File: config.mk
export PLATFORM = asap7
export DESIGN_NAME = johnson_phase_tracker
export DESIGN_NICKNAME = d
export VERILOG_FILES = /design/src/rtl/johnson_phase_tracker.sv
export SDC_FILE = /design/constraint.sdc
export NUM_CORES = 1
export LEC_CHECK = 0
export BUFFER_PORTS_ARGS = -buffer_cell BUFx2_ASAP7_75t_R
export CAP_MARGIN = 15
export CORE_MARGIN = 0.5
export CORE_UTILIZATION = 45
export CORNER = TC
export CTS_CLUSTER_DIAMETER = 15
export DETAILED_ROUTE_END_ITERATION = 10
export PLACE_DENSITY = 0.68
export SLEW_MARGIN = 0
export SYNTH_ARGS = -nofsm -noshare
export SYNTH_HDL_FRONTEND = slang
export SYNTH_SLANG_ARGS = --single-unit
File: constraint.sdc
# times in ps, capacitances in fF
create_clock -name clock -period 380 [get_ports clock]
set_input_delay 19 -clock clock [delete_from_list [all_inputs] [get_ports clock]]
set_output_delay 19 -clock clock [all_outputs]
set_load 2 [all_outputs]
File: src/rtl/johnson_phase_tracker.sv
// Decodes a Johnson counter bus into a phase index / one-hot phase, verifies each step is the
// legal successor, locks after a run of good steps, counts laps and latches corruption as a fault.
module johnson_phase_tracker #(
  parameter int unsigned N        = 4,
  parameter int unsigned LOCK_CNT = 4,
  parameter int unsigned LAP_W    = 8
) (
  input  logic                     clock,
  input  logic                     reset_n,
  input  logic                     enable,
  input  logic [N-1:0]             q_in,
  input  logic                     clear_fault,
  output logic [$clog2(2*N)-1:0]   phase_idx,
  output logic [2*N-1:0]           phase_onehot,
  output logic                     step,
  output logic [LAP_W-1:0]         lap_count,
  output logic                     locked,
  output logic                     fault
);

  localparam int unsigned IdxW  = $clog2(2 * N);
  localparam int unsigned CntW  = $clog2(N + 1);
  localparam int unsigned GoodW = $clog2(LOCK_CNT + 1);

  typedef enum logic [1:0] {StUnlocked, StLocked, StFault} state_e;

  state_e            state_q, state_d;
  logic [N-1:0]      q_prev_q;
  logic [IdxW-1:0]   idx_q, idx_d;
  logic              step_q, step_d;
  logic [LAP_W-1:0]  lap_q, lap_d;
  logic [GoodW-1:0]  good_q, good_d;

  logic [N-1:0]      succ;
  logic [CntW-1:0]   ones, trans;
  logic [IdxW-1:0]   in_idx;
  logic              in_legal, is_hold, is_adv;

  // A Johnson code has at most one transition between adjacent bits; the MSB picks which half.
  always_comb begin
    ones  = '0;
    trans = '0;
    for (int i = 0; i < N; i++) ones = ones + CntW'(q_in[i]);
    for (int i = 0; i < N - 1; i++) trans = trans + CntW'(q_in[i] ^ q_in[i+1]);
    in_legal = (trans <= CntW'(1));
    in_idx   = q_in[N-1] ? IdxW'(ones - CntW'(1)) : (IdxW'(2 * N - 1) - IdxW'(ones));
    succ     = {~q_prev_q[0], q_prev_q[N-1:1]};
    is_hold  = in_legal && (q_in == q_prev_q);
    is_adv   = in_legal && (q_in == succ);
  end

  always_comb begin
    state_d = state_q;
    idx_d   = idx_q;
    step_d  = 1'b0;
    lap_d   = lap_q;
    good_d  = good_q;
    if (enable) begin
      case (state_q)
        StUnlocked: begin
          if (is_adv) begin
            idx_d = in_idx;
            if (good_q == GoodW'(LOCK_CNT - 1)) begin
              state_d = StLocked;
              good_d  = '0;
            end else begin
              good_d = good_q + GoodW'(1);
            end
          end else if (!is_hold) begin
            good_d = '0;
            if (in_legal) idx_d = in_idx;
          end
        end
        StLocked: begin
          if (is_adv) begin
            idx_d  = in_idx;
            step_d = 1'b1;
            if (in_idx == '0) lap_d = lap_q + LAP_W'(1);
          end else if (!is_hold) begin
            state_d = StFault;
          end
        end
        StFault: begin
          if (clear_fault) begin
            state_d = StUnlocked;
            good_d  = '0;
            if (in_legal) idx_d = in_idx;
          end
        end
        default: state_d = StUnlocked;
      endcase
    end
  end

  always_ff @(posedge clock or negedge reset_n) begin
    if (!reset_n) begin
      state_q  <= StUnlocked;
      q_prev_q <= {1'b1, {(N - 1){1'b0}}};
      idx_q    <= '0;
      step_q   <= 1'b0;
      lap_q    <= '0;
      good_q   <= '0;
    end else begin
      state_q <= state_d;
      idx_q   <= idx_d;
      step_q  <= step_d;
      lap_q   <= lap_d;
      good_q  <= good_d;
      if (enable) q_prev_q <= q_in;
    end
  end

  assign phase_idx    = idx_q;
  assign phase_onehot = {{(2 * N - 1){1'b0}}, 1'b1} << idx_q;
  assign step         = step_q;
  assign lap_count    = lap_q;
  assign locked       = (state_q == StLocked);
  assign fault        = (state_q == StFault);

endmodule

==> flow_summary.ini, run 1 <==
[synthesis]
ys_warn_count = 1
synth_flop_cell = DFFASRHQNx1
synth_area_sq_um = 21.8
synth_most_common_cell = DFFASRHQNx1
yosysSeqAreaShare = 0.365
synth_top_area_frac = 0.365
postSynthCellCount = 149
synth.area.top_cells = DFFASRHQNx1 (37%), XNOR2x2 (8.1%), INVx1 (4.0%)
async_flop_share = 1.00
synth_top_area_cell = DFFASRHQNx1
synth.avg_cell_area_sq_um = 0.146
synth_cell_types = 37
ys_ff_latch = 21
synth_common_cells = DFFASRHQNx1 (21), INVx1 (20), XNOR2x2 (11), AO21x1 (9)

[setup_path]
path_delay_family = simple AND/OR/NAND/NOR gates
cp.required_ps = 415
slowest_delay_ps = 86
end_kind = register
slowest_stage = DFFASRHQNx1
cp_max_fo = 9
path_cells = AND2x2 > NAND2x1 > OR4x1 > OR5x1 > XNOR2x1
critical_path_class = reg -> reg
start_kind = register
cp.buffers_inverters = 0
arrival_ps = 319

[run_status]
status = finished clean

[timing]
setup_violations = 0
fin_crit_sh = 0.747
fin_hold_ws_ps = 3.73
min_period_ps = 284
hold_viol_final = 0
rsz0062_at_grt = no
fmax_ghz = 3.52
slew_viol_final = 0
worst_slack_ps = 96.1
fin_tns_setup_ps = 0
worstMarginPinSlew_ps = 91.5
fin_skew_ps = 4.28
timing.slew.headroom = 0.714

[drt]
wl_m2_microns = 136
drtPass1Iterations = 3
wl_m4_microns = 21
drtIter0Drc = 35
vias_per_cell = 5.83
wl_m3_microns = 189
final_antenna_net_count = 0
routedWlPerCell_microns = 1.44
drc_errors = 0
vias = 1481
routed_wl_microns = 366

[finish]
seq_area_sq_um = 7.96
drive_gt1_frac = 0.382
diodes = 0
syn_to_final_growth_pct = 21.1
multiInputGateArea_sq_um = 12.0
postLayoutCoreUtil = 0.566
filler_cell_count = 264
final_cells = 254
layout.nets = 213

[clocking]
clock-sinks = 21
path_clk_slew_ps = 39
clock_path_buffers = 2
numCtsBuffers = 3
cts_tree = done
cts.htree.levels = 1
cts_setup_buffers = 0
clk_latency_ps = 48
cts-root-buf = BUFx2

[flow_run]
drv_cap = 0

[floorplanning]
die_w_microns = 7.96
row_count = 25
die_h_microns = 7.96
dieArea_sq_um = 63.3
num_io_pins = 30
core-area_sq_um = 46.7
initial_core_util = 0.467

[power]
powerDensity_nw_per_um2 = 5600
ir_drop_v = 0.00208
power_leakage_nw = 18.6

[place]
place_ws_ps = 99.0
port_buffers = 29
dp_hpwl_microns = 280
gp_congestion = 0.533
dp.cells = 243

[grt]
grtUsageTotal = 0.0802
grt_pass1_vias = 1438
grt_pass1_wl_microns = 617
gr-total-overflow = 0
grt_max_degree = 21

[worst_hold_path]
hp-class = in -> reg
==> per-stage QoR <==
step | instance area, sq um | power (mW)
3_5_place_dp | 25.5 | 0.108
2_1_floorplan | 22.7 | 0.0962
3_3_place_gp | 25.5 | 0.107
5_1_grt | 26.4 | 0.153
4_1_cts | 26.4 | 0.149
6_report | 26.4 | 0.148
==> flip-flops by register name, summed over array words and instances (netlist names) <==
signal,cells
good_q,3
state_q,2
phase_idx,3
step,1
q_prev_q,4
lap_count,8
==> report_power, final <==
group	total, mW	internal (mW)	switching (mW)
sequential	0.0535	0.0468	0.00664
clock	0.0404	0.0192	0.0212
combinational	0.0539	0.0273	0.0266
==> final timing paths <==
check / startpoint / to / slack, ps / cells past startpoint
min in group asynchronous: reset_n / q_prev_q[3] / 16 / 5
setup reg to reg: state_q[1] / lap_count[7] / 96 / 5
setup / recovery: state_q[1] / lap_count[7] / 96 / 5
hold / removal: q_in[2] / q_prev_q[2] / 4 / 2
max in group asynchronous: reset_n / phase_idx[0] / 311 / 5
hold reg to reg: good_q[2] / good_q[2] / 56 / 1
==> cell families after synthesis <==
family | count (synthesis) | share of synthesized area
and+or+nand+nor | 53 | 0.245
buffers and inverters | 26 | 0.0803
AOI/OAI and AO/OA | 24 | 0.127
xor gates and xnor gates | 23 | 0.175
DFF | 21 | 0.365
adders and majority gates | 1 | 0.00602
other | 1 | 0.00201
==> cell usage in the layout (no fill, tap or decap) <==
| cell | n |
|---|---|
| AOI21x1 | 2 |
| OR2x2 | 1 |
| AO21x2 | 1 |
| BUFx10 | 1 |
| OA21x2 | 1 |
| NOR2x1 | 8 |
| NAND2x1 | 2 |
| AND4x2 | 1 |
| OA211x2 | 4 |
| INVx1 | 20 |
| DFFASRHQNx1 | 21 |
| OR3x1 | 7 |
| AO21x1 | 9 |
| INVx5 | 1 |
| OAI22x1 | 1 |
| OR4x2 | 1 |
| XNOR2x1 | 5 |
| AND2x2 | 8 |
| OAI21x1 | 2 |
| AO32x1 | 2 |
| OA31x2 | 1 |
| AND4x1 | 3 |
| XOR2x2 | 4 |
| XNOR2x2 | 11 |
| XOR2x1 | 3 |
| MAJx2 | 1 |
| OR4x1 | 4 |
| OR3x2 | 1 |
| TIEHIx1 | 21 |
| NOR3x1 | 2 |
| AND3x1 | 8 |
| NAND3x2 | 1 |
| AND5x1 | 2 |
| BUFx2 | 39 |
| OR5x1 | 4 |
| AO31x2 | 1 |
==> worst reg2reg max path: stages (launching register included) <==
cell and delay [ps]:
DFFASRHQNx1 86, AND2x2 36, NAND2x1 29, OR4x1 51
OR5x1 55, XNOR2x1 14
==> cell type report <==
| cell class | instances | area share |
|---|---|---|
| multi-input cells | 101 | 0.456 |
| flip-flops and latches | 21 | 0.302 |
| repair buffers | 36 | 0.0994 |
| well taps | 50 | 0.0552 |
| inverters | 21 | 0.0370 |
| tie cells | 21 | 0.0348 |
| clock buffers | 4 | 0.0160 |
==> metal layers <==
layer,vias up,track usage,share of wire
M7,-,0,0
M6,0,0,0
M5,0,0.0268,0.049
M4,28,0.0193,0.057
M3,68,0.171,0.52
M2,799,0.172,0.37
M1,586,-,-
==> what timing repair did <==
action,4_1_cts,5_1_grt
endpoints found under the hold margin,23,0
resized for setup,0,0
hold buffers,7,0
Power figures use the tool's default switching activity.
==> run 2: changes to the inputs <==
==> constraint.sdc (replaced) <==
# times in ps, capacitances in fF
create_clock -name clock -period 270 [get_ports clock]
set_input_delay 13.5 -clock clock [delete_from_list [all_inputs] [get_ports clock]]
set_output_delay 13.5 -clock clock [all_outputs]
set_load 2 [all_outputs]
==> flow_summary.ini, run 2 (synthesis gave the netlist of run 1 again) <==
[finish]
layout_commonest_cell = BUFx2
layout_common_cells = BUFx2 (42), DFFASRHQNx1 (21), TIEHIx1 (21)
postLayoutCoreUtil = 0.587
largest_reg_flops = 8
multiInputGateArea_sq_um = 12.0
syn_to_final_growth_pct = 25.7
stdcell_area_sq_um = 27.4
drive_gt1_frac = 0.424
filler_cell_count = 282
layout.nets = 226
diodes = 0
seq_area_sq_um = 7.96

[place]
place_ws_ps = 4.82
dp_hpwl_microns = 295
placed_area_sq_um = 26.2
gp_congestion = 0.535
port_buffers = 29

[timing]
slew_viol_final = 0
timing.slew.headroom = 0.696
fin_crit_sh = 0.994
min_period_ps = 268
setup_violations = 0
worst_slack_ps = 1.64
hold_viol_final = 0
fin_skew_ps = 4.48
worstMarginPinSlew_ps = 97.2
fmax_ghz = 3.73
rsz0062_at_grt = yes

[drt]
routed_wl_microns = 373
drtIter0Drc = 60
drtPass1Iterations = 2
vias = 1606
vias_per_cell = 6.01
final_antenna_net_count = 0
drc_errors = 0
routedWlPerCell_microns = 1.40

[grt]
grt_pass1_wl_microns = 614
grtUsageTotal = 0.0786
grt_pass1_vias = 1506
grt_max_degree = 22
gr-total-overflow = 0

[setup_path]
start_kind = register
critical_path_class = reg -> reg
end_kind = register
cp.required_ps = 302
cp_max_fo = 10
arrival_ps = 301

[power]
powerDensity_nw_per_um2 = 7340
power_leakage_nw = 20.0
ir_drop_v = 0.00173
p_total_mw = 0.201

[clocking]
numCtsBuffers = 3
cts_tree = done
cts-root-buf = BUFx2
clock_path_buffers = 2
clock-sinks = 21
cts.htree.levels = 1
path_clk_slew_ps = 38
clk_latency_ps = 49

[run_status]
status = finished clean

[floorplanning]
row_count = 25
initial_core_util = 0.467
num_io_pins = 30
dieArea_sq_um = 63.3
die_w_microns = 7.96
die_h_microns = 7.96
core-area_sq_um = 46.7

[flow_run]
drv_cap = 0

[worst_hold_path]
hp-class = in -> reg
## run 2: cell types whose count changed in the layout (fill, tap and decap cells not counted)
cell,previous run,this run
INVx4,0,1
AND4x2,1,2
AND4x1,3,2
BUFx2,39,42
BUFx3,0,10
BUFx10,1,0
## run 2: final cells by class
| class | count | share of cell area |
|---|---|---|
| clock inverter | 1 | 0.00319 |
| clock buffer | 3 | 0.00799 |
| timing repair buffer | 49 | 0.136 |
| tie | 21 | 0.0335 |
| sequential | 21 | 0.291 |
| multi-input combinational | 101 | 0.440 |
| tap | 50 | 0.0532 |
| inverter | 21 | 0.0357 |
## run 2: worst paths after layout
check / from / to / slack, ps / cells after the start
worst min-delay path: q_in[3] / q_prev_q[3] / 13 / 3
min in group asynchronous: reset_n / lap_count[1] / 15 / 4
worst max-delay path: q_prev_q[0] / lap_count[6] / 2 / 5
worst max register to register: q_prev_q[0] / lap_count[6] / 2 / 5
max in group asynchronous: reset_n / q_prev_q[3] / 202 / 4
worst min register to register: good_q[2] / good_q[2] / 54 / 1
## run 2: metrics by stage
stage,TNS [ps],cells,hold slack [ps]
3_3_place_gp,0,251,30.7
2_1_floorplan,0,169,-13.2
6_report,0,267,12.6
3_5_place_dp,0,251,31.2
4_1_cts,0,265,10.5
5_1_grt,-10.7,267,11.4
## run 2: where the power goes
part           switching, mW  total (mW)  internal (mW)
sequential           0.00845      0.0743         0.0659
combinational         0.0400      0.0825         0.0424
clock                 0.0309      0.0443         0.0134
## run 2: worst max-delay path, cell delays in order, from the launching register on
cell         delay, ps
DFFASRHQNx1         77
XNOR2x2             35
AND4x2              45
NAND3x2             22
OR5x1               56
XNOR2x1             14
## run 2: metal layers
metal	GRT usage	wire (microns)	up-vias
M5	0.0318	20	0
M1	-	-	612
M6	0	0	0
M3	0.162	193	82
M2	0.174	136	878
M4	0.0138	22	34
M7	0	0	-
## run 2: timing repair
action / 4_1_cts / 5_1_grt
resized for setup: 0 / 1
hold buffers: 10 / 0
setup endpoints to repair: 0 / 9
setup buffers: 0 / 2
hold endpoints to repair: 26 / 0
==> run 3: changes to the inputs <==
--- a/config.mk
+++ b/config.mk
@@ -5,6 +5,7 @@
 export SDC_FILE = /design/constraint.sdc
 export NUM_CORES = 1
 export LEC_CHECK = 0
+export ABC_AREA = 1
 export BUFFER_PORTS_ARGS = -buffer_cell BUFx2_ASAP7_75t_R
 export CAP_MARGIN = 15
 export CORE_MARGIN = 0.5
@@ -12,7 +13,7 @@
 export CORNER = TC
 export CTS_CLUSTER_DIAMETER = 15
 export DETAILED_ROUTE_END_ITERATION = 10
-export PLACE_DENSITY = 0.68
+export PLACE_DENSITY = 0.67
 export SLEW_MARGIN = 0
 export SYNTH_ARGS = -nofsm -noshare
 export SYNTH_HDL_FRONTEND = slang
==> flow_summary.ini, run 3 <==
[drt]
routedWlPerCell_microns = 1.21
final_antenna_net_count = 0
drtIter0Drc = 18
wl_m4_microns = 24
vias = 1674
routed_wl_microns = 377
wl_m3_microns = 183
vias_per_cell = 5.38
drc_errors = 0
wl_m2_microns = 158
drtPass1Iterations = 2

[place]
gp_congestion = 0.525
dp_hpwl_microns = 294
dp.cells = 286
port_buffers = 29
place_ws_ps = -1.52

[clocking]
cts-root-buf = BUFx2
clk_latency_ps = 50
path_clk_slew_ps = 41
clock_path_buffers = 2
cts.htree.levels = 1
numCtsBuffers = 3
cts_tree = done
clock-sinks = 21

[flow_run]
drv_cap = 0

[setup_path]
arrival_ps = 299
cp.required_ps = 304
start_kind = register
critical_path_class = reg -> reg
cp_max_fo = 4
end_kind = register

[finish]
filler_cell_count = 330
largest_reg_flops = 8
syn_to_final_growth_pct = 24.2
layout.nets = 266
final_cells = 311
diodes = 0
postLayoutCoreUtil = 0.576
multiInputGateArea_sq_um = 14.9
layout_common_cells = BUFx2 (43), NAND2x1 (29), INVx1 (22)
layout_commonest_cell = BUFx2
drive_gt1_frac = 0.393
seq_area_sq_um = 7.96

[timing]
fmax_ghz = 3.77
hold_viol_final = 0
worstMarginPinSlew_ps = 96.2
fin_crit_sh = 0.982
setup_violations = 0
min_period_ps = 265
slew_viol_final = 0
fin_skew_ps = 4.76
worst_slack_ps = 4.86
timing.slew.headroom = 0.699

[power]
ir_drop_v = 0.00215
power_leakage_nw = 23.4
powerDensity_nw_per_um2 = 9010

[run_status]
status = finished clean

[floorplanning]
num_io_pins = 30
core-area_sq_um = 53.9
die_w_microns = 8.45
row_count = 27
die_h_microns = 8.45
initial_core_util = 0.464
dieArea_sq_um = 71.5

[synthesis]
yosysSeqAreaShare = 0.318
synth_top_area_frac = 0.318
synth.avg_cell_area_sq_um = 0.133
synth_cell_types = 29
synth_top_area_cell = DFFASRHQNx1
ys_warn_count = 1
synth_most_common_cell = NAND2x1
synth.area.top_cells = DFFASRHQNx1 (32%), NAND2x1 (10%), XOR2x2 (9.6%)
postSynthCellCount = 188
ys_ff_latch = 21
synth_flop_cell = DFFASRHQNx1
synth_common_cells = NAND2x1 (30), INVx1 (25), DFFASRHQNx1 (21), NOR2x1 (17), OAI21x1 (17)
async_flop_share = 1.00
synth_area_sq_um = 25.0

[grt]
gr-total-overflow = 0
grt_pass1_vias = 1552
grtUsageTotal = 0.0722
grt_pass1_wl_microns = 649
grt_max_degree = 22

[worst_hold_path]
hp-class = in -> reg
## run 3: cell types whose count changed after synthesis, moves of 5 or more
| cell | before | now |
|---|---|---|
| XNOR2x1 | 5 | 0 |
| OAI21x1 | 2 | 17 |
| XNOR2x2 | 11 | 5 |
| OR3x1 | 7 | 2 |
| NOR2x1 | 8 | 17 |
| NAND2x1 | 2 | 30 |
| XOR2x2 | 4 | 15 |
| INVx1 | 20 | 25 |
## run 3: worst paths after layout
| kind | startpoint | endpoint | slack [ps] | depth (start not counted) |
|---|---|---|---|---|
| worst max-delay path | q_prev_q[0] | good_q[2] | 5 | 8 |
| worst min-delay path | clear_fault | state_q[0] | 6 | 5 |
| worst max register to register | q_prev_q[0] | good_q[2] | 5 | 8 |
| worst min register to register | good_q[2] | good_q[2] | 61 | 1 |
| max in group asynchronous | reset_n | q_prev_q[3] | 201 | 4 |
| min in group asynchronous | reset_n | lap_count[4] | 15 | 4 |
## run 3: area by class of cell
class	instances	area share
multi-input cells	131	0.479
flip-flops and latches	21	0.256
repair buffers	53	0.131
well taps	54	0.0507
inverters	27	0.0404
tie cells	21	0.0296
clock buffers	4	0.0136
## run 3: metrics by stage
step           power (mW)  setup TNS (ps)  instance area (sq um)  hold slack, ps
5_1_grt             0.291          -0.479                   31.1            4.47
3_3_place_gp        0.215          -0.475                   28.9            31.2
4_1_cts             0.277          -0.162                   30.2            4.26
3_5_place_dp        0.216           -1.67                   28.9            31.1
6_report            0.280               0                   31.1            5.62
2_1_floorplan       0.187               0                   25.9           -13.2
## run 3: critical path, cell delays in order (launching register included)
cell         delay, ps
DFFASRHQNx1         79
XOR2x2              42
NAND2x1              9
NOR2x1              19
OAI21x1             19
OAI21x1             29
INVx2               18
AND2x4              26
NOR2x2               9
## run 3: repair_timing
action | 4_1_cts | 5_1_grt
endpoints found under the setup margin | 2 | 11
pin swaps | 0 | 5
hold buffers | 11 | 0
gates resized for setup | 1 | 3
setup buffers | 1 | 9
hold endpoints to repair | 25 | 0
## run 3: cells by family after synthesis
family,count (synthesis),share of synthesized area
buf+inv,35,0.0880
other cells,1,0.00175
xor+xnor,22,0.142
fa+ha+maj,1,0.00525
flops,21,0.318
simple gates,78,0.313
compound gates,30,0.132
## run 3: per-layer routing
| layer | vias to the layer above | part of all wire | track usage |
|---|---|---|---|
| M3 | 51 | 0.49 | 0.141 |
| M5 | 0 | 0.027 | 0.0227 |
| M7 | - | 0 | 0 |
| M4 | 15 | 0.064 | 0.0138 |
| M2 | 916 | 0.42 | 0.175 |
| M6 | 0 | 0 | 0 |
| M1 | 692 | - | - |
## run 3: power breakdown
| group | switching (mW) | total [mW] | internal [mW] |
|---|---|---|---|
| sequential | 0.0121 | 0.0845 | 0.0723 |
| clock | 0.0310 | 0.0580 | 0.0270 |
| combinational | 0.0762 | 0.137 | 0.0612 |
| total | 0.119 | 0.280 | 0.161 |
